The PDK used here is IHP SG13G2 with a modified .lib file: the timing, capacitance and power values were changed, while the .lef, .gds and wire RC files are unchanged. All results below are for the modified .lib, and differ from what the original PDK gives.

`config.mk`:
```
export PLATFORM = ihp-sg13g2
export DESIGN_NAME = spi_reg_slave
export DESIGN_NICKNAME = d
export VERILOG_FILES = /design/src/rtl/spi_reg_slave.sv
export SDC_FILE = /design/constraint.sdc
export NUM_CORES = 1
export LEC_CHECK = 0
export BUFFER_PORTS_ARGS = -buffer_cell sg13g2_buf_2
export CORE_MARGIN = 20
export CORE_UTILIZATION = 36
export CTS_CLUSTER_SIZE = 4
export DETAILED_ROUTE_END_ITERATION = 8
export GPL_TIMING_DRIVEN = 0
export LIB_FILES = /design/modified/sg13g2_stdcell_typ_1p20V_25C.lib
export SETUP_SLACK_MARGIN = 0.05
export SYNTH_ARGS = -nofsm -noshare
export SYNTH_HDL_FRONTEND = slang
export SYNTH_SLANG_ARGS = --single-unit
```
`constraint.sdc`:
```
create_clock -name clk_base_i -period 1.5 [get_ports clk_base_i]
set_clock_uncertainty 0.2 [all_clocks]
set_input_delay 0 -clock clk_base_i [delete_from_list [all_inputs] [get_ports clk_base_i]]
set_output_delay 0 -clock clk_base_i [all_outputs]
set_load 0.03 [all_outputs]
```
`src/rtl/spi_reg_slave.sv`:
```
`default_nettype none
// ============================================================================
// spi_reg_slave : SPI mode-0 slave (16-bit frames) exposing a 4-byte control
//                 bank, a 4-byte status window and an ID byte. Rev 1.0
// ============================================================================
module spi_reg_slave #(
  parameter logic [7:0]  ID_VALUE   = 8'hA5,
  parameter logic [31:0] CTRL_RESET = 32'h0000_0000
) (
  input  logic        clk_base_i,
  input  logic        reset_i,
  input  logic        sclk_i,
  input  logic        ss_n_i,
  input  logic        mosi_i,
  output logic        miso_o,
  output logic        miso_oe_o,
  input  logic [31:0] status_in_i,
  output logic [31:0] ctrl_out_o,
  output logic        wr_pulse_o,
  output logic [1:0]  wr_addr_o,
  output logic        frame_err_o
);

  typedef enum logic [1:0] {
    S_IDLE = 2'd0,
    S_CMD  = 2'd1,
    S_DATA = 2'd2,
    S_DONE = 2'd3
  } state_e;

  logic [2:0]  sclk_sync_q;
  logic [2:0]  ss_sync_q;
  logic [2:0]  mosi_sync_q;
  logic        rise_q;
  logic        fall_q;
  logic        ss_fall_q;
  logic        ss_rise_q;
  logic [1:0]  settle_q;
  logic        armed_q;

  state_e      state_q;
  logic [3:0]  bit_cnt_q;
  logic [7:0]  rx_q;
  logic [7:0]  tx_q;
  logic        rw_q;
  logic [6:0]  addr_q;
  logic        miso_q;
  logic        miso_oe_q;
  logic [31:0] ctrl_q;
  logic        wr_pulse_q;
  logic [1:0]  wr_addr_q;
  logic        frame_err_q;

  logic [7:0]  rx_d;
  logic [7:0]  ctrl_byte_d;
  logic [7:0]  stat_byte_d;
  logic [7:0]  rd_data_d;

  // After reset the SS_N pipeline holds its idle level, so a select that was
  // already low would look like a fresh falling edge; armed_q blocks frame
  // starts until a genuine synchronized high level has been observed.
  always_ff @(posedge clk_base_i) begin
    if (reset_i) begin
      sclk_sync_q <= 3'b000;
      ss_sync_q   <= 3'b111;
      mosi_sync_q <= 3'b000;
      rise_q      <= 1'b0;
      fall_q      <= 1'b0;
      ss_fall_q   <= 1'b0;
      ss_rise_q   <= 1'b0;
      settle_q    <= 2'd0;
      armed_q     <= 1'b0;
    end else begin
      sclk_sync_q <= {sclk_sync_q[1:0], sclk_i};
      ss_sync_q   <= {ss_sync_q[1:0], ss_n_i};
      mosi_sync_q <= {mosi_sync_q[1:0], mosi_i};
      rise_q      <= sclk_sync_q[1] & ~sclk_sync_q[2];
      fall_q      <= ~sclk_sync_q[1] & sclk_sync_q[2];
      ss_fall_q   <= ~ss_sync_q[1] & ss_sync_q[2];
      ss_rise_q   <= ss_sync_q[1] & ~ss_sync_q[2];
      if (settle_q != 2'd3) begin
        settle_q <= settle_q + 2'd1;
      end
      if ((settle_q == 2'd3) && ss_sync_q[2]) begin
        armed_q <= 1'b1;
      end
    end
  end

  always_comb begin
    rx_d = {rx_q[6:0], mosi_sync_q[2]};
    ctrl_byte_d = 8'h00;
    stat_byte_d = 8'h00;
    case (rx_d[1:0])
      2'd0: begin ctrl_byte_d = ctrl_q[7:0];   stat_byte_d = status_in_i[7:0];   end
      2'd1: begin ctrl_byte_d = ctrl_q[15:8];  stat_byte_d = status_in_i[15:8];  end
      2'd2: begin ctrl_byte_d = ctrl_q[23:16]; stat_byte_d = status_in_i[23:16]; end
      default: begin ctrl_byte_d = ctrl_q[31:24]; stat_byte_d = status_in_i[31:24]; end
    endcase
    if (rx_d[6:2] == 5'd0) begin
      rd_data_d = ctrl_byte_d;
    end else if (rx_d[6:2] == 5'd1) begin
      rd_data_d = stat_byte_d;
    end else if (rx_d[6:0] == 7'h7F) begin
      rd_data_d = ID_VALUE;
    end else begin
      rd_data_d = 8'h00;
    end
  end

  always_ff @(posedge clk_base_i) begin
    if (reset_i) begin
      state_q     <= S_IDLE;
      bit_cnt_q   <= 4'd0;
      rx_q        <= 8'h00;
      tx_q        <= 8'h00;
      rw_q        <= 1'b0;
      addr_q      <= 7'h00;
      miso_q      <= 1'b0;
      miso_oe_q   <= 1'b0;
      ctrl_q      <= CTRL_RESET;
      wr_pulse_q  <= 1'b0;
      wr_addr_q   <= 2'd0;
      frame_err_q <= 1'b0;
    end else begin
      wr_pulse_q <= 1'b0;
      case (state_q)
        S_IDLE: begin
          miso_q    <= 1'b0;
          miso_oe_q <= 1'b0;
          if (ss_fall_q && armed_q) begin
            state_q   <= S_CMD;
            bit_cnt_q <= 4'd0;
            rx_q      <= 8'h00;
            miso_oe_q <= 1'b1;
          end
        end
        S_CMD: begin
          if (ss_rise_q) begin
            state_q     <= S_IDLE;
            miso_q      <= 1'b0;
            miso_oe_q   <= 1'b0;
            frame_err_q <= 1'b1;
          end else if (rise_q) begin
            rx_q      <= rx_d;
            bit_cnt_q <= bit_cnt_q + 4'd1;
            if (bit_cnt_q == 4'd7) begin
              rw_q    <= rx_d[7];
              addr_q  <= rx_d[6:0];
              tx_q    <= rd_data_d;
              miso_q  <= rd_data_d[7];
              state_q <= S_DATA;
            end
          end
        end
        S_DATA: begin
          if (ss_rise_q) begin
            state_q     <= S_IDLE;
            miso_q      <= 1'b0;
            miso_oe_q   <= 1'b0;
            frame_err_q <= 1'b1;
          end else begin
            // The MSB is already on the line from the 8th rise, so the fall
            // that immediately follows it must not shift.
            if (fall_q && (bit_cnt_q != 4'd8)) begin
              tx_q   <= {tx_q[6:0], 1'b0};
              miso_q <= tx_q[6];
            end
            if (rise_q) begin
              rx_q <= rx_d;
              if (bit_cnt_q == 4'd15) begin
                state_q <= S_DONE;
                miso_q  <= 1'b0;
                if (!rw_q) begin
                  if (addr_q[6:2] == 5'd0) begin
                    wr_pulse_q <= 1'b1;
                    wr_addr_q  <= addr_q[1:0];
                    case (addr_q[1:0])
                      2'd0:    ctrl_q[7:0]   <= rx_d;
                      2'd1:    ctrl_q[15:8]  <= rx_d;
                      2'd2:    ctrl_q[23:16] <= rx_d;
                      default: ctrl_q[31:24] <= rx_d;
                    endcase
                  end else if (addr_q == 7'h7E) begin
                    frame_err_q <= 1'b0;
                  end
                end
              end else begin
                bit_cnt_q <= bit_cnt_q + 4'd1;
              end
            end
          end
        end
        default: begin
          miso_q <= 1'b0;
          if (ss_sync_q[2]) begin
            state_q   <= S_IDLE;
            miso_oe_q <= 1'b0;
          end
        end
      endcase
    end
  end

  assign miso_o      = miso_q;
  assign miso_oe_o   = miso_oe_q;
  assign ctrl_out_o  = ctrl_q;
  assign wr_pulse_o  = wr_pulse_q;
  assign wr_addr_o   = wr_addr_q;
  assign frame_err_o = frame_err_q;

endmodule
`default_nettype wire

```
`ihp-sg13g2_excerpts/config.mk`:
```
# From ihp-sg13g2/config.mk (excerpt)
# The design's config.mk overrides what is set with ?=.
export DONT_USE_CELLS += \
sg13g2_lgcp_1 \
sg13g2_sighold \
sg13g2_slgcp_1 \
sg13g2_dfrbp_2
export CORE_MARGIN ?= 17.5
export PLACE_DENSITY ?= 0.65
export MIN_ROUTING_LAYER    ?= Metal2
export MAX_ROUTING_LAYER    ?= Metal5
```
`ihp-sg13g2_excerpts/tech.lef`:
```
# From ihp-sg13g2/lef/sg13g2_tech.lef (excerpt)
LAYER Metal1
  TYPE ROUTING ;
  DIRECTION HORIZONTAL ;
  PITCH 0.42 ;
  WIDTH 0.16 ;
END Metal1
LAYER Metal2
  TYPE ROUTING ;
  DIRECTION VERTICAL ;
  PITCH 0.48 ;
  WIDTH 0.20 ;
END Metal2
LAYER Metal3
  TYPE ROUTING ;
  DIRECTION HORIZONTAL ;
  PITCH 0.42 ;
  WIDTH 0.20 ;
END Metal3
LAYER Metal4
  TYPE ROUTING ;
  DIRECTION VERTICAL ;
  PITCH 0.48 ;
  WIDTH 0.20 ;
END Metal4
LAYER Metal5
  TYPE ROUTING ;
  DIRECTION HORIZONTAL ;
  PITCH 0.42 ;
  WIDTH 0.20 ;
END Metal5
# From ihp-sg13g2/lef/sg13g2_stdcell.lef (excerpt)
SITE CoreSite
  CLASS CORE ;
  SIZE 0.48 BY 3.78 ;
END CoreSite
```
`ihp-sg13g2_excerpts/setRC.tcl`:
```
# From ihp-sg13g2/setRC.tcl (excerpt)
# kohm/um and pF/um, for estimates until the routed wires are extracted.
set_layer_rc -layer Metal2 -resistance 2.53519E-03 -capacitance 1.69121E-04
set_layer_rc -layer Metal3 -resistance 1.54329E-03 -capacitance 1.82832E-04
set_layer_rc -layer Metal4 -resistance 6.31424E-04 -capacitance 1.66454E-04
set_layer_rc -layer Metal5 -resistance 6.84051E-04 -capacitance 8.57431E-05
set_wire_rc -signal -resistance 2.07259E-03 -capacitance 1.73072E-04
set_wire_rc -clock -resistance 2.48603E-03 -capacitance 1.44812E-04
```
`ihp-sg13g2_excerpts/modified/cells.lib`:
```
/* modified .lib (not the original values) */
/* Excerpt of the modified library that the flow read. It holds, for a selection of cell families,
   the type with the most instances after synthesis of run 1. It also covers part of the worst setup
   path after synthesis of run 1. Some of that path's arcs have their delay table, with only the
   index points near the path's slews and loads. Where several tables fit an arc's edges, the
   slowest sets its delay; tables that set no delay on this path are left out. The other tables are
   samples, cut to their first index points. Other cells, attributes and tables are omitted. */
/* /design/modified/sg13g2_stdcell_typ_1p20V_25C.lib (modified) */
library (sg13g2_stdcell_typ_1p20V_25C) {
  delay_model : table_lookup;
  capacitive_load_unit (1,pf);
  leakage_power_unit : "1pW";
  time_unit : "1ns";
  voltage_unit : "1V";
  nom_voltage : 1.2;
  power_lut_template (POWER_7x7ds1) {
    variable_1 : input_transition_time;
    variable_2 : total_output_net_capacitance;
  }
  lu_table_template (TIMING_DELAY_7x7ds1) {
    variable_1 : input_net_transition;
    variable_2 : total_output_net_capacitance;
  }
  power_lut_template (passive_POWER_7x1ds1) {
    variable_1 : input_transition_time;
  }
  cell (sg13g2_a21oi_1) {
    area : 9.072;
    cell_leakage_power : 69.831;
    pin (Y) {
      direction : "output";
      function : "!((A1*A2)+B1)";
    }
    pin (A1) {
      direction : "input";
      capacitance : 0.00400851;
    }
    pin (A2) {
      direction : "input";
      capacitance : 0.00405582;
    }
    pin (B1) {
      direction : "input";
      capacitance : 0.00382813;
    }
  }
  cell (sg13g2_a221oi_1) {
    area : 14.5152;
    pin (Y) {
      direction : "output";
      function : "!((A1*A2)+(B1*B2)+C1)";
      timing () {
        related_pin : "A2";
        timing_sense : negative_unate;
        timing_type : combinational;
        when : "(A1 * B1 * !B2 * !C1)";
        cell_rise (TIMING_DELAY_7x7ds1) {
          index_1 ("0.0186, 0.0966");
          index_2 ("0.001, 0.0234");
          values ( \
            "0.104386, 0.280086", \
            "0.131021, 0.307827" \
          );
        }
      }
    }
    pin (A1) {
      direction : "input";
      capacitance : 0.00394551;
    }
    pin (A2) {
      direction : "input";
      capacitance : 0.00399329;
    }
    pin (B1) {
      direction : "input";
      capacitance : 0.00388962;
    }
    pin (B2) {
      direction : "input";
      capacitance : 0.00401738;
    }
    pin (C1) {
      direction : "input";
      capacitance : 0.00379835;
    }
  }
  cell (sg13g2_and2_1) {
    area : 9.072;
    cell_leakage_power : 96.327;
    pin (X) {
      direction : "output";
      function : "(A*B)";
      timing () {
        related_pin : "A";
        timing_sense : positive_unate;
        timing_type : combinational;
        cell_rise (TIMING_DELAY_7x7ds1) {
          index_1 ("0.0186, 0.0966");
          index_2 ("0.001, 0.0234, 0.039");
          values ( \
            "0.0696124, 0.141836, 0.187724", \
            "0.103412, 0.176657, 0.222466" \
          );
        }
      }
    }
    pin (A) {
      direction : "input";
      capacitance : 0.00259341;
    }
    pin (B) {
      direction : "input";
      capacitance : 0.00258684;
    }
  }
  cell (sg13g2_buf_1) {
    area : 7.2576;
    cell_leakage_power : 89.3568;
    pin (X) {
      direction : "output";
      function : "A";
      timing () {
        related_pin : "A";
        timing_sense : positive_unate;
        timing_type : combinational;
        cell_rise (TIMING_DELAY_7x7ds1) {
          index_1 ("0.0186, 0.0966, 0.174");
          index_2 ("0.039, 0.0648, 0.108");
          values ( \
            "0.104868, 0.152341, 0.23164", \
            "0.127298, 0.174695, 0.254116", \
            "0.141466, 0.188944, 0.268258" \
          );
        }
      }
    }
    pin (A) {
      direction : "input";
      capacitance : 0.00226339;
    }
  }
  cell (sg13g2_buf_2) {
    area : 9.072;
    pin (X) {
      direction : "output";
      function : "A";
      timing () {
        related_pin : "A";
        timing_sense : positive_unate;
        timing_type : combinational;
        cell_rise (TIMING_DELAY_7x7ds1) {
          index_1 ("0.0966, 0.174");
          index_2 ("0.078, 0.1296");
          values ( \
            "0.13757, 0.185025", \
            "0.154581, 0.202094" \
          );
        }
      }
    }
    pin (A) {
      direction : "input";
      capacitance : 0.00261926;
    }
  }
  cell (sg13g2_dfrbpq_1) {
    area : 48.9888;
    cell_leakage_power : 428.833;
    pin (Q) {
      direction : "output";
      function : "IQ";
      timing () {
        related_pin : "CLK";
        timing_sense : non_unate;
        timing_type : rising_edge;
        cell_rise (TIMING_DELAY_7x7ds1) {
          index_1 ("0.0186, 0.0966, 0.174");
          index_2 ("0.001, 0.0234, 0.039");
          values ( \
            "0.135991, 0.192754, 0.230439", \
            "0.168678, 0.225941, 0.263727", \
            "0.19101, 0.248168, 0.285944" \
          );
        }
      }
    }
    pin (CLK) {
      direction : "input";
      capacitance : 0.00304665;
      internal_power () {
        rise_power (passive_POWER_7x1ds1) {
          index_1 ("0.0186, 0.0966");
          values ( \
            "0.00729089, 0.00703593" \
          );
        }
      }
    }
    pin (D) {
      direction : "input";
      capacitance : 0.00156158;
    }
    pin (RESET_B) {
      direction : "input";
      capacitance : 0.00559533;
    }
    ff (IQ,IQN) {
      clear : "RESET_B'";
      clocked_on : "CLK";
      next_state : "D";
    }
  }
  cell (sg13g2_inv_1) {
    area : 5.4432;
    cell_leakage_power : 44.1022;
    pin (Y) {
      direction : "output";
      function : "!(A)";
      timing () {
        related_pin : "A";
        timing_sense : negative_unate;
        timing_type : combinational;
        cell_rise (TIMING_DELAY_7x7ds1) {
          index_1 ("0.0186, 0.0966, 0.174");
          index_2 ("0.001, 0.0234");
          values ( \
            "0.0121332, 0.0500892", \
            "0.0235017, 0.0751536", \
            "0.029181, 0.0950077" \
          );
        }
      }
    }
    pin (A) {
      direction : "input";
      capacitance : 0.00306817;
    }
  }
  cell (sg13g2_mux4_1) {
    area : 38.1024;
    cell_leakage_power : 251.087;
    pin (X) {
      direction : "output";
      function : "(A0*(!S0*!S1))+(A1*(S0*!S1))+(A2*(!S0*S1))+(A3*(S0*S1))";
      timing () {
        related_pin : "S0";
        timing_sense : negative_unate;
        timing_type : combinational;
        when : "(A2 * !A3 * S1)";
        cell_fall (TIMING_DELAY_7x7ds1) {
          index_1 ("0.0966, 0.174, 0.3294");
          index_2 ("0.001, 0.0234");
          values ( \
            "0.208641, 0.280556", \
            "0.23112, 0.302956", \
            "0.264195, 0.335861" \
          );
        }
      }
      internal_power () {
        related_pin : "S1";
        rise_power (POWER_7x7ds1) {
          index_1 ("0.0186, 0.0966, 0.174");
          index_2 ("0.001, 0.0234, 0.039");
          values ( \
            "0.00617227, 0.00642061, 0.00645854", \
            "0.00641579, 0.00671658, 0.00673634", \
            "0.00664151, 0.00686901, 0.00692877" \
          );
        }
      }
    }
    pin (A0) {
      direction : "input";
      capacitance : 0.00272675;
    }
    pin (A1) {
      direction : "input";
      capacitance : 0.00270455;
    }
    pin (A2) {
      direction : "input";
      capacitance : 0.00272543;
    }
    pin (A3) {
      direction : "input";
      capacitance : 0.00278595;
    }
    pin (S0) {
      direction : "input";
      capacitance : 0.0080838;
    }
    pin (S1) {
      direction : "input";
      capacitance : 0.00491769;
    }
  }
  cell (sg13g2_nand2_1) {
    area : 7.2576;
    cell_leakage_power : 55.247;
    pin (Y) {
      direction : "output";
      function : "!(A*B)";
      timing () {
        related_pin : "A";
        timing_sense : negative_unate;
        timing_type : combinational;
        cell_rise (TIMING_DELAY_7x7ds1) {
          index_1 ("0.0186, 0.0966, 0.174");
          index_2 ("0.001, 0.0234");
          values ( \
            "0.01772, 0.067751", \
            "0.0340904, 0.10102", \
            "0.0422599, 0.12738" \
          );
        }
      }
      internal_power () {
        related_pin : "B";
        rise_power (POWER_7x7ds1) {
          index_1 ("0.0186, 0.0966, 0.174");
          index_2 ("0.001, 0.0234");
          values ( \
            "0.00193733, 0.00208386", \
            "0.00178582, 0.00194866", \
            "0.00190137, 0.00188742" \
          );
        }
      }
    }
    pin (A) {
      direction : "input";
      capacitance : 0.00303023;
    }
    pin (B) {
      direction : "input";
      capacitance : 0.00312703;
    }
  }
  cell (sg13g2_nor2_1) {
    area : 7.2576;
    cell_leakage_power : 37.3156;
    pin (Y) {
      direction : "output";
      function : "!(A+B)";
      timing () {
        related_pin : "A";
        timing_sense : negative_unate;
        timing_type : combinational;
        cell_rise (TIMING_DELAY_7x7ds1) {
          index_1 ("0.0186, 0.0966");
          index_2 ("0.001, 0.0234");
          values ( \
            "0.0243298, 0.100292", \
            "0.0380541, 0.118343" \
          );
        }
      }
    }
    pin (A) {
      direction : "input";
      capacitance : 0.00346638;
    }
    pin (B) {
      direction : "input";
      capacitance : 0.00332773;
    }
  }
  cell (sg13g2_o21ai_1) {
    area : 9.072;
    cell_leakage_power : 55.7216;
    pin (Y) {
      direction : "output";
      function : "!((A1+A2)*B1)";
      timing () {
        related_pin : "A2";
        timing_sense : negative_unate;
        timing_type : combinational;
        cell_fall (TIMING_DELAY_7x7ds1) {
          index_1 ("0.0186, 0.0966, 0.174");
          index_2 ("0.001, 0.0234");
          values ( \
            "0.0381427, 0.129663", \
            "0.0606886, 0.163679", \
            "0.0730132, 0.191722" \
          );
        }
      }
    }
    pin (A1) {
      direction : "input";
      capacitance : 0.00316926;
    }
    pin (A2) {
      direction : "input";
      capacitance : 0.00314016;
    }
    pin (B1) {
      direction : "input";
      capacitance : 0.00301705;
    }
  }
  cell (sg13g2_or2_1) {
    area : 9.072;
    cell_leakage_power : 80.4265;
    pin (X) {
      direction : "output";
      function : "(A+B)";
      timing () {
        related_pin : "A";
        timing_sense : positive_unate;
        timing_type : combinational;
        cell_rise (TIMING_DELAY_7x7ds1) {
          index_1 ("0.0186, 0.0966, 0.174");
          index_2 ("0.001, 0.0234, 0.039");
          values ( \
            "0.055803, 0.121118, 0.164116", \
            "0.0925951, 0.158428, 0.201479", \
            "0.116322, 0.183015, 0.226026" \
          );
        }
      }
    }
    pin (A) {
      direction : "input";
      capacitance : 0.0033575;
    }
    pin (B) {
      direction : "input";
      capacitance : 0.00312408;
    }
  }
  cell (sg13g2_tiehi) {
    area : 7.2576;
    cell_leakage_power : 50.5175;
    pin (L_HI) {
      direction : "output";
      function : "1";
    }
  }
}
```
(results with the modified .lib)
; Use of the excerpt's cells after synthesis of run 1
[synth_cell_usage]
columns = cell_type, n, area_um2
row1 = nand2_1, 104, 754.8
row2 = dfrbpq_1, 82, 4017.1
row3 = a21oi_1, 63, 571.5
row4 = buf_1, 30, 217.7
row5 = mux4_1, 16, 609.6
row6 = inv_1, 15, 81.6
row7 = o21ai_1, 13, 117.9
row8 = nor2_1, 13, 94.3
row9 = or2_1, 7, 63.5
row10 = a221oi_1, 6, 87.1
row11 = and2_1, 6, 54.4
row12 = buf_2, 6, 54.4
row13 = tiehi, 1, 7.3
row14 = types not in the excerpt (17), 78, 883.2
row15 = total, 440, 7614.6

; Worst setup path after synthesis of run 1, arc by arc
; Ideal clock, no wire load.
[synth_path_start]
kind = register to register
launch_clock_arrival_ns = 0.0000
[synth_path_arcs]
columns = cell_type, pins, edges, input_transition_ns, fanout, load_cap_pF, arc_delay_ns
row1 = dfrbpq_1, CLK->Q, rise->rise, 0.0000, 1, 0.0023, 0.1315
row2 = buf_1, A->X, rise->rise, 0.0192, 5, 0.0412, 0.1091
row3 = buf_2, A->X, rise->rise, 0.1158, 10, 0.0830, 0.1464
row4 = mux4_1, S0->X, rise->fall, 0.1172, 1, 0.0039, 0.2240
row5 = a221oi_1, A2->Y, fall->rise, 0.0373, 1, 0.0033, 0.1290
row6 = o21ai_1, A2->Y, rise->fall, 0.0984, 1, 0.0016, 0.0636
[synth_path_end]
arrival_time_ns = 0.8036
t_required_ns = 1.1931
setup_slack_ns = 0.3896

(results with the modified .lib)
==> results of run 1 <==
-- kinds of logic after synthesis --
group	synth area share, %
DFF	52.8
and+or+nand+nor	21.6
buffers and inverters	5.15
AOI/OAI and AO/OA	11.9
muxes	8.48
other	0.0953
-- final cells by class --
cell class | instances | share of cell area, %
plain buffers | 38 | 2.99
inverters | 15 | 0.781
flip-flops and latches | 82 | 38.4
tie cells | 82 | 5.70
clock inverters | 14 | 0.729
repair buffers | 132 | 13.6
clock buffers | 17 | 7.17
multi-input cells | 304 | 30.6
-- sequential cells by signal, indices dropped and copies added (netlist names), 2 cells and up --
register	cells
state_q	2
ctrl_out_o	32
addr_q	7
settle_q	2
sclk_sync_q	3
bit_cnt_q	4
ss_sync_q	3
rx_q	7
wr_addr_o	2
tx_q	7
mosi_sync_q	3
-- power by group --
| part | switching (mW) | internal, mW |
|---|---|---|
| registers | 0.00552 | 1.97 |
| logic | 0.0973 | 0.114 |
| clock network | 0.770 | 1.85 |
| total | 0.873 | 3.93 |
-- through the flow --
stage	total power, mW	cell area [um^2]	hold slack [ns]	setup TNS (ns)	setup WS (ns)
after global routing	4.93	10400	0.00622	0	0.0549
after CTS	4.82	10400	0.00136	0	0.0701
after global placement	2.12	8870	-0.0984	0	0.123
after detailed placement	2.13	9030	-0.0975	-0.209	-0.0469
after floorplan	2.06	8200	-0.139	0	0.390
final	4.80	10400	0.00170	0	0.142
-- path summary, 6_finish.rpt --
kind | end | startpoint | slack [ns]
min reg2reg | sclk_sync_q[1] | sclk_sync_q[0] | 0.002
min | sclk_sync_q[1] | sclk_sync_q[0] | 0.002
max | ctrl_out_o[31] | state_q[0] | 0.14
max reg2reg | ctrl_out_o[31] | state_q[0] | 0.14
-- per-layer routing --
layer	part of all wire [%]	vias up	GRT usage (%)
Metal1	-	2011	-
Metal2	53	1837	20.4
Metal3	41	144	11.6
Metal4	5.6	0	0.448
Metal5	0	-	0
-- repair_timing --
| action | CTS | global route |
|---|---|---|
| pin swaps | 1 | 2 |
| resized for setup | 1 | 1 |
| gates cloned | 0 | 0 |
| hold endpoints to repair | 22 | 1 |
| setup buffers | 2 | 2 |
| hold buffers | 31 | 1 |
| setup endpoints to repair | 28 | 14 |
-- cells in the final DEF, fill, tap and decap left out, drive strengths merged, types with 13 or more instances in the layout --
cell,count
buf,155
nand2,104
dfrbpq,82
tiehi,82
a21oi,63
dlygate4sd3,32
inv,29
mux4,16
nor2,13
o21ai,13
==> key figures, run 1 <==
Run status
  • Status: finished with violations
  • Violated checks: fanout limit

Synthesis
  • Post-synthesis cell area: 7620 um^2
  • Distinct cells, synth: 30
  • Cells after Synth: 440
  • Register area share after synthesis: 52.8%
  • Top cell type by total area after synthesis: dfrbpq_1
  • Syn_area_per_cell: 17.3 um^2
  • YS warnings: 1
  • Ys flop type: dfrbpq_1
  • Count leader, synth: nand2_1
  • Synth top cells by count: nand2_1 (104), dfrbpq_1 (82), a21oi_1 (63), buf_1 (30), mux4_1 (16)
  • Synth area leaders: dfrbpq_1 (53%), nand2_1 (9.9%), mux4_1 (8.0%)
  • Synth top area share: 52.8%
  • Register bit total from synthesis: 82

Detailed routing
  • Starting DRT DRC Count: 267
  • Routed via count: 3992
  • Avg WL per Cell: 28.9 um
  • Wire length on Metal2: 10500 um
  • Drt via density: 5.84
  • Metal3 WL post-DR: 8140 um
  • WL final: 19800 um
  • Drt pass-1 iters: 4
  • WL Metal4: 1120 um
  • Remaining antenna violation count: 0
  • DRC viols: 0

Place
  • Port buffer count: 74
  • Placed Cells: 617
  • Placer Congestion: 0.482
  • Dpl hpwl: 14900 um

Clocking
  • Clock-pin slew on the worst setup and hold paths: 0.02 ns
  • CTS root buffer: buf_8
  • Clock latency at the later pin of the worst-skew pair: 0.19 ns
  • CTS max path bufs: 2
  • CTS tree: built
  • CTS Buf Count: 17
  • Clk sinks: 82
  • CTS H-Tree Depth: 4

Layout
  • Register area: 4020 um^2
  • Ant. Diodes: 0
  • Final-stage net count: 709
  • Filler instances: 1147
  • Multi-input gate area: 3200 um^2
  • Layout cell share with drive strength beyond 1: 16.1%
  • Synth-to-layout area growth: 37.2%
  • Final core occ: 51.5%
  • Post-Layout Cell Count: 684

Critical path
  • Top delay family on crit path: simple AND/OR/NAND/NOR gates
  • Max incr delay on CP: 0.27 ns
  • Crit path capture type: flop
  • Largest fanout on the critical path: 8
  • Slowest-stage cell, CP: and4_1
  • CP Cell Sequence: buf_2, buf_1, nor2b_2, and4_1, nand4_1, buf_1, nand2_1, a21oi_1
  • Buf/Inv on CP: 3
  • Crit Path Category: reg2reg
  • Crit path DAT: 1.23 ns
  • FF-to-FF path depth: 8
  • Critical Path Stages: 8
  • Most frequent CP cell: buf_1
  • CP Launch Type: flop
  • Worst Path Required: 1.37 ns

Die
  • Die area: 34400 um^2
  • I/O pins: 75
  • DIE HEIGHT: 185 um
  • Core area: 20300 um^2
  • Cell row count: 37
  • Initial Util: 37.6%
  • Die X: 185 um
  • Tap cell count: 0

Global route
  • Antenna violations before repair: 0
  • First-pass GRT wire length: 29300 um
  • GR Util All Layers: 7.85%
  • Vias in the first global route: 4010
  • Pin count of the biggest net entering global routing: 17
  • Gr ovfl total: 0

Timing
  • Fmax: 0.736 GHz
  • Max-fanout violation count: 1
  • Final setup violation count: 0
  • Final hold vios: 0
  • RSZ-0062 raised after global routing: false
  • Final period util: 90.6%
  • Slew headroom: 91.0%
  • Slew of the pin with the lowest slew margin: 0.225 ns
  • Max-slew violations: 0
  • Min Clock Period, post-route: 1.36 ns

Pwr
  • Leak pwr: 572 nW
  • VDD IR-drop max: 9.28 mV
  • Cell Pwr Density: 459 nW/um^2

Hold path
  • Hold/Removal Path Class: reg2reg
  • Hold Crit Depth: 1

Run
  • Max-Cap Viols: 0
Power figures use the tool's default switching activity.
==> inputs of run 2 (changes only) <==
SLEW_MARGIN = 10   (was unset)
clock period = 1.2 ns   (was 1.5 ns; I/O delays follow)
(results with the modified .lib)
==> run 2 against run 1 <==
- the flow still finishes with violations (fanout limit)
- clock-buffer cell count stayed put
- fmax is 16% higher
- via count rose by 5.3%
- global-route usage up 0.12 points
- largest cell class unchanged
==> key figures, run 2 (synthesis gave the netlist of run 1 again) <==
Run status
  • Status: finished with violations
  • Violated checks: fanout limit

Detailed routing
  • WL Metal4: 1230 um (+9.9%)
  • Drt pass-1 iters: 4 (unchanged)
  • Metal3 WL post-DR: 8160 um (+0.20%)
  • Routed via count: 4202 (+5.3%)
  • Remaining antenna violation count: 0 (unchanged)
  • WL final: 20600 um (+4.3%)
  • Avg WL per Cell: 29.1 um (+0.64%)
  • Starting DRT DRC Count: 257 (-3.7%)
  • Wire length on Metal2: 11200 um (+6.7%)
  • Drt via density: 5.93 (+1.5%)
  • DRC viols: 0 (unchanged)

Layout
  • Final-stage net count: 734 (+3.5%)
  • Commonest non-fill, non-tap cell in the layout: buf_2
  • Final core occ: 55.3% (+3.7 points)
  • Synth-to-layout area growth: 47.2%
  • Post-Layout Cell Count: 709 (+3.7%)
  • Layout cell share with drive strength beyond 1: 29.1% (+13 points)
  • Max FFs per register: 32 (unchanged)
  • Most frequent cells in the layout: buf_2 (92), tiehi (82), dfrbpq_1 (80)
  • Ant. Diodes: 0 (unchanged)
  • Filler instances: 1090 (-5.0%)

Clocking
  • CTS Buf Count: 17 (unchanged)
  • CTS H-Tree Depth: 4 (unchanged)
  • Clk sinks: 82 (unchanged)
  • CTS max path bufs: 2 (unchanged)
  • Clock latency at the later pin of the worst-skew pair: 0.19 ns (about the same)
  • CTS root buffer: buf_8
  • Clock-pin slew on the worst setup and hold paths: 0.02 ns (about the same)
  • CTS tree: built

Critical path
  • FF-to-FF path depth: 10 (+2)
  • Largest fanout on the critical path: 6 (-2)
  • Worst r2r dst: ctrl_out_o[28]
  • Setup crit end: ctrl_out_o[28]
  • Worst Setup SP: bit_cnt_q[0]
  • Crit path capture type: flop
  • Worst R2R Setup Slack: 0.03 ns (-0.12 ns)
  • Crit path DAT: 1.04 ns (-0.19 ns)
  • Worst Path Required: 1.06 ns (-0.31 ns)
  • CP Launch Type: flop
  • Crit Path Category: reg2reg
  • Reg-to-reg startpoint: bit_cnt_q[0]

Die
  • I/O pins: 75 (unchanged)
  • Initial Util: 37.6% (unchanged)
  • DIE HEIGHT: 185 um (unchanged)
  • Cell row count: 37 (unchanged)
  • Die X: 185 um (unchanged)
  • Die area: 34400 um^2 (unchanged)
  • Tap cell count: 0 (unchanged)
  • Core area: 20300 um^2 (unchanged)

Timing
  • Final period util: 97.8% (+7.3 points)
  • Min Clock Period, post-route: 1.17 ns (-0.184 ns)
  • Max-fanout violation count: 1 (unchanged)
  • Setup ws final: 0.0261 ns (-0.116 ns)
  • Fmax: 0.852 GHz (+16%)
  • RSZ-0062 raised after global routing: true
  • Final hold vios: 0 (unchanged)
  • Max-slew violations: 0 (unchanged)
  • Slew of the pin with the lowest slew margin: 0.235 ns (+0.0101 ns)
  • Final setup violation count: 0 (unchanged)
  • Slew headroom: 90.6% (-0.40 points)

Global route
  • Vias in the first global route: 4081 (+1.8%)
  • Gr ovfl total: 0 (unchanged)
  • Antenna violations before repair: 0 (unchanged)
  • GR Util All Layers: 7.97% (+0.12 points)
  • Pin count of the biggest net entering global routing: 17 (unchanged)
  • First-pass GRT wire length: 29800 um (+1.7%)

Pwr
  • Cell Pwr Density: 538 nW/um^2 (+17%)
  • VDD IR-drop max: 12.8 mV (+38%)
  • Leak pwr: 545 nW (-4.6%)
  • Tot Pwr: 6.03 mW (+26%)

Place
  • Dpl hpwl: 14900 um (unchanged)
  • Placed Cells: 617 (unchanged)
  • Port buffer count: 74 (unchanged)
  • Placer Congestion: 0.482 (unchanged)
  • DP Worst Slack: -0.347 ns (-0.300 ns)

Run
  • Max-Cap Viols: 0 (unchanged)

Hold path
  • Hold/Removal Path Class: reg2reg
==> run 2: critical path, stage by stage (launching register included) <==
cell,delay (ns)
dfrbpq_1,0.16
buf_8,0.05
nand4_1,0.07
buf_2,0.07
or2_1,0.10
buf_4,0.06
buf_16,0.05
nor4_2,0.09
buf_2,0.09
nand2_2,0.04
a21oi_1,0.07
==> run 2: stage by stage <==
step                hold slack [ns]  TNS [ns]  instance area, um^2
floorplan                    -0.139         0                 8200
global placement            -0.0984     -5.18                 8870
detailed placement          -0.0975    -12.33                 9030
CTS                         0.00312         0                10700
global route                0.00622    -0.445                11200
finish                      0.00165         0                11200
==> run 2: where the power goes <==
part / internal (mW) / total [mW] / switching (mW)
logic: 0.150 / 0.279 / 0.129
registers: 2.46 / 2.47 / 0.00735
clock network: 2.31 / 3.28 / 0.972
total: 4.92 / 6.03 / 1.11
==> run 2: cell type report <==
class	instances	area (um^2)	area share [%]
buffer	38	412	3.67
clock buffer	17	749	6.69
clock inverter	14	76.2	0.680
inverter	15	81.6	0.729
multi-input combinational	304	3460	30.9
sequential	82	4020	35.9
tie	82	595	5.31
timing repair buffer	157	1810	16.1
==> run 2: routing by layer <==
layer	vias to the layer above	part of all wire (%)	global-route usage, %
Metal5	-	0.12	0
Metal4	2	5.9	0.540
Metal3	200	40	11.5
Metal2	1939	54	21.0
Metal1	2061	-	-
==> run 2: worst min path at each step <==
stage,start,slack [ns],cells after the start,end
2_1_floorplan,mosi_i,-0.14,1,mosi_sync_q[0]
3_3_place_gp,sclk_i,-0.1,2,sclk_sync_q[0]
3_5_place_dp,sclk_i,-0.1,2,sclk_sync_q[0]
4_1_cts,sclk_sync_q[0],0.003,1,sclk_sync_q[1]
5_1_grt,sclk_sync_q[0],0.006,1,sclk_sync_q[1]
6_report,sclk_sync_q[0],0.002,1,sclk_sync_q[1]
==> run 2: timing repair <==
action / in CTS / in global routing
endpoints found under the hold margin: 21 / 1
pin swaps: 28 / 42
setup endpoints to repair: 64 / 58
gates resized for setup: 49 / 77
setup buffers: 18 / 11
hold buffers: 31 / 1
==> inputs of run 3 (changes only) <==
ABC_AREA = 1   (was unset)
(results with the modified .lib)
==> run 3 against run 2 <==
- via count increased by 12%
- synthesized cell count increased by 44%
- combinational power increased to 3.5 times the previous value
- fmax increased by 6.8%
- sequential power increased by 2%
- worst hold slack about the same
- the run still ends with fanout limit unresolved
- total power increased by 12%
- sequential share of layout area decreased by 1.4 points
==> key figures, run 3 <==
Run status
  • Status: finished with violations
  • Violated checks: fanout limit

Place
  • Placer Congestion: 0.470 (-2.5%)
  • Dpl hpwl: 15800 um (+5.6%)
  • Placed Cells: 822 (+33%)
  • Post-Place Cell Area: 10000 um^2 (+11%)
  • Port buffer count: 73 (-1.4%)

Clocking
  • CTS max path bufs: 2 (unchanged)
  • Clock latency at the later pin of the worst-skew pair: 0.19 ns (about the same)
  • CTS Buf Count: 17 (unchanged)
  • CTS root buffer: buf_8
  • CTS tree: built
  • Clock-pin slew on the worst setup and hold paths: 0.02 ns (about the same)
  • Clk sinks: 82 (unchanged)
  • CTS H-Tree Depth: 4 (unchanged)

Critical path
  • Largest fanout on the critical path: 8 (+2)
  • Crit path DAT: 0.99 ns (-0.05 ns)
  • Worst Path Required: 1.09 ns (+0.03 ns)
  • Crit Path Category: reg2reg
  • Crit path capture type: flop
  • CP Launch Type: flop

Die
  • I/O pins: 75 (unchanged)
  • Cell row count: 39 (+5.4%)
  • Tap cell count: 0 (unchanged)
  • Die X: 194 um (+4.5%)
  • Initial Util: 37.7% (+0.14 points)
  • DIE HEIGHT: 194 um (+4.5%)
  • Core area: 22600 um^2 (+11%)
  • Die area: 37500 um^2 (+9.2%)

Global route
  • First-pass GRT wire length: 32200 um (+8.2%)
  • GR Util All Layers: 7.73% (-0.24 points)
  • Gr ovfl total: 0 (unchanged)
  • Pin count of the biggest net entering global routing: 17 (unchanged)
  • Antenna violations before repair: 0 (unchanged)
  • Vias in the first global route: 4712 (+15%)

Timing
  • Max-slew violations: 0 (unchanged)
  • Slew of the pin with the lowest slew margin: 0.202 ns (-0.0335 ns)
  • RSZ-0062 raised after global routing: true
  • Slew headroom: 91.9% (+1.3 points)
  • Sum Neg Setup Slack: 0 ns (unchanged)
  • Min Clock Period, post-route: 1.10 ns (-0.0751 ns)
  • Fmax: 0.910 GHz (+6.8%)
  • Hold WS: 0.00137 ns (-0.000276 ns)
  • Final hold vios: 0 (unchanged)
  • Final setup violation count: 0 (unchanged)
  • Max-fanout violation count: 1 (unchanged)
  • Final period util: 91.6% (-6.3 points)

Detailed routing
  • DRC viols: 0 (unchanged)
  • Routed via count: 4713 (+12%)
  • Drt pass-1 iters: 4 (unchanged)
  • Drt via density: 5.22 (-12%)
  • Avg WL per Cell: 23.3 um (-20%)
  • Remaining antenna violation count: 0 (unchanged)
  • WL final: 21000 um (+1.8%)
  • Starting DRT DRC Count: 253 (-1.6%)

Pwr
  • Leak pwr: 625 nW (+15%)
  • VDD IR-drop max: 10.1 mV (-21%)
  • Cell Pwr Density: 581 nW/um^2 (+8.1%)

Layout
  • Filler instances: 1341 (+23%)
  • Commonest non-fill, non-tap cell in the layout: nor2_1
  • Final-stage net count: 928 (+26%)
  • Fin area: 11700 um^2 (+4.0%)
  • Ant. Diodes: 0 (unchanged)
  • Synth-to-layout area growth: 37.0%
  • Max FFs per register: 32 (unchanged)
  • Most frequent cells in the layout: nor2_1 (160), nor3_1 (90), buf_2 (89)
  • Post-Layout Cell Count: 903 (+27%)
  • Layout cell share with drive strength beyond 1: 15.9% (-13 points)

Hold path
  • Hold/Removal Path Class: reg2reg

Synthesis
  • YS warnings: 1 (unchanged)
  • Cells after Synth: 635 (+44%)
  • Syn_area_per_cell: 13.4 um^2 (-23%)
  • Top cell type by total area after synthesis: dfrbpq_1
  • Synth top area share: 47.2% (-5.5 points)
  • Count leader, synth: nor2_1
  • Register bit total from synthesis: 82 (unchanged)
  • Register area share after synthesis: 47.2% (-5.5 points)
  • Ys flop type: dfrbpq_1
  • Post-synthesis cell area: 8510 um^2 (+12%)
  • Synth area leaders: dfrbpq_1 (47%), nor2_1 (14%), nor3_1 (9.6%)
  • Distinct cells, synth: 23 (-23%)
  • Synth top cells by count: nor2_1 (163), nor3_1 (90), dfrbpq_1 (82), inv_1 (68), nor2b_1 (64)

Run
  • Max-Cap Viols: 0 (unchanged)
-- run 3: changes by cell type after synthesis, moves of 11 or more --
cell / change
o21ai_1: -12
nor2b_1: +54
nand2_1: -48
nor2_1: +150
nor3_1: +84
mux4_1: -16
a21oi_1: -45
inv_1: +53
nor4_1: +11
a22oi_1: -11
-- run 3: cell type report --
cell class	instances	area, um^2	area share, %
Sequential cell	82	4020	34.5
Tie cell	82	595	5.11
Buffer	36	307	2.63
Multi-Input combinational cell	446	3810	32.7
Timing Repair Buffer	156	1710	14.6
Clock inverter	14	76.2	0.654
Inverter	70	390	3.35
Clock buffer	17	749	6.43
-- run 3: per-stage QoR --
| step | utilization (%) | setup slack, ns | total power, mW |
|---|---|---|---|
| 2_1_floorplan | - | 0.246 | 3.14 |
| 3_3_place_gp | 43.2 | 0.0873 | 3.34 |
| 3_5_place_dp | 44.3 | -0.0636 | 3.38 |
| 4_1_cts | 51.2 | 0.0514 | 6.79 |
| 5_1_grt | 51.6 | 0.0221 | 7.03 |
| 6_report | 51.6 | 0.101 | 6.77 |
-- run 3: kinds of logic (layout without fill, tap and decap cells) --
group / count (synthesis) / after routing / share of synthesized area (%)
AOI/OAI and AO/OA: 19 / 19 / 2.03
xor gates and xnor gates: 1 / 1 / 0.171
buffers and inverters: 106 / 293 / 8.12
DFF: 82 / 82 / 47.2
other: 1 / 82 / 0.0853
and+or+nand+nor: 426 / 426 / 42.4
-- run 3: final timing paths --
path                  startpoint              to  slack [ns]  cells past startpoint
setup / recovery  mosi_sync_q[2]         tx_q[5]        0.10                     13
hold / removal    sclk_sync_q[0]  sclk_sync_q[1]       0.001                      1
hold reg to reg   sclk_sync_q[0]  sclk_sync_q[1]       0.001                      1
setup reg to reg  mosi_sync_q[2]         tx_q[5]        0.10                     13
-- run 3: worst max-delay path: stages, from the launching register on --
cell      delay [ns]
dfrbpq_1        0.17
buf_2           0.07
buf_4           0.08
nor2_2          0.03
buf_1           0.07
buf_2           0.08
nand2_1         0.03
nand2_1         0.04
nor2_1          0.06
nor2b_1         0.03
nor3_1          0.07
nor2_1          0.03
nor2b_1         0.03
nor2b_1         0.02
-- run 3: what timing repair did --
action	in CTS	in global routing
hold buffers	40	1
setup buffers	6	3
endpoints found under the hold margin	36	1
gates resized for setup	7	15
setup endpoints to repair	30	38
pin swaps	4	3
-- run 3: report_power, final --
part           total [mW]  switching, mW  internal, mW
logic               0.980          0.572         0.408
clock network        3.27          0.961          2.31
registers            2.53         0.0191          2.51
-- run 3: per-layer routing --
metal	wire length (um)	GRT usage [%]
Metal5	0	0
Metal2	10800	19.3
Metal4	713	0.0480
Metal3	9450	12.3
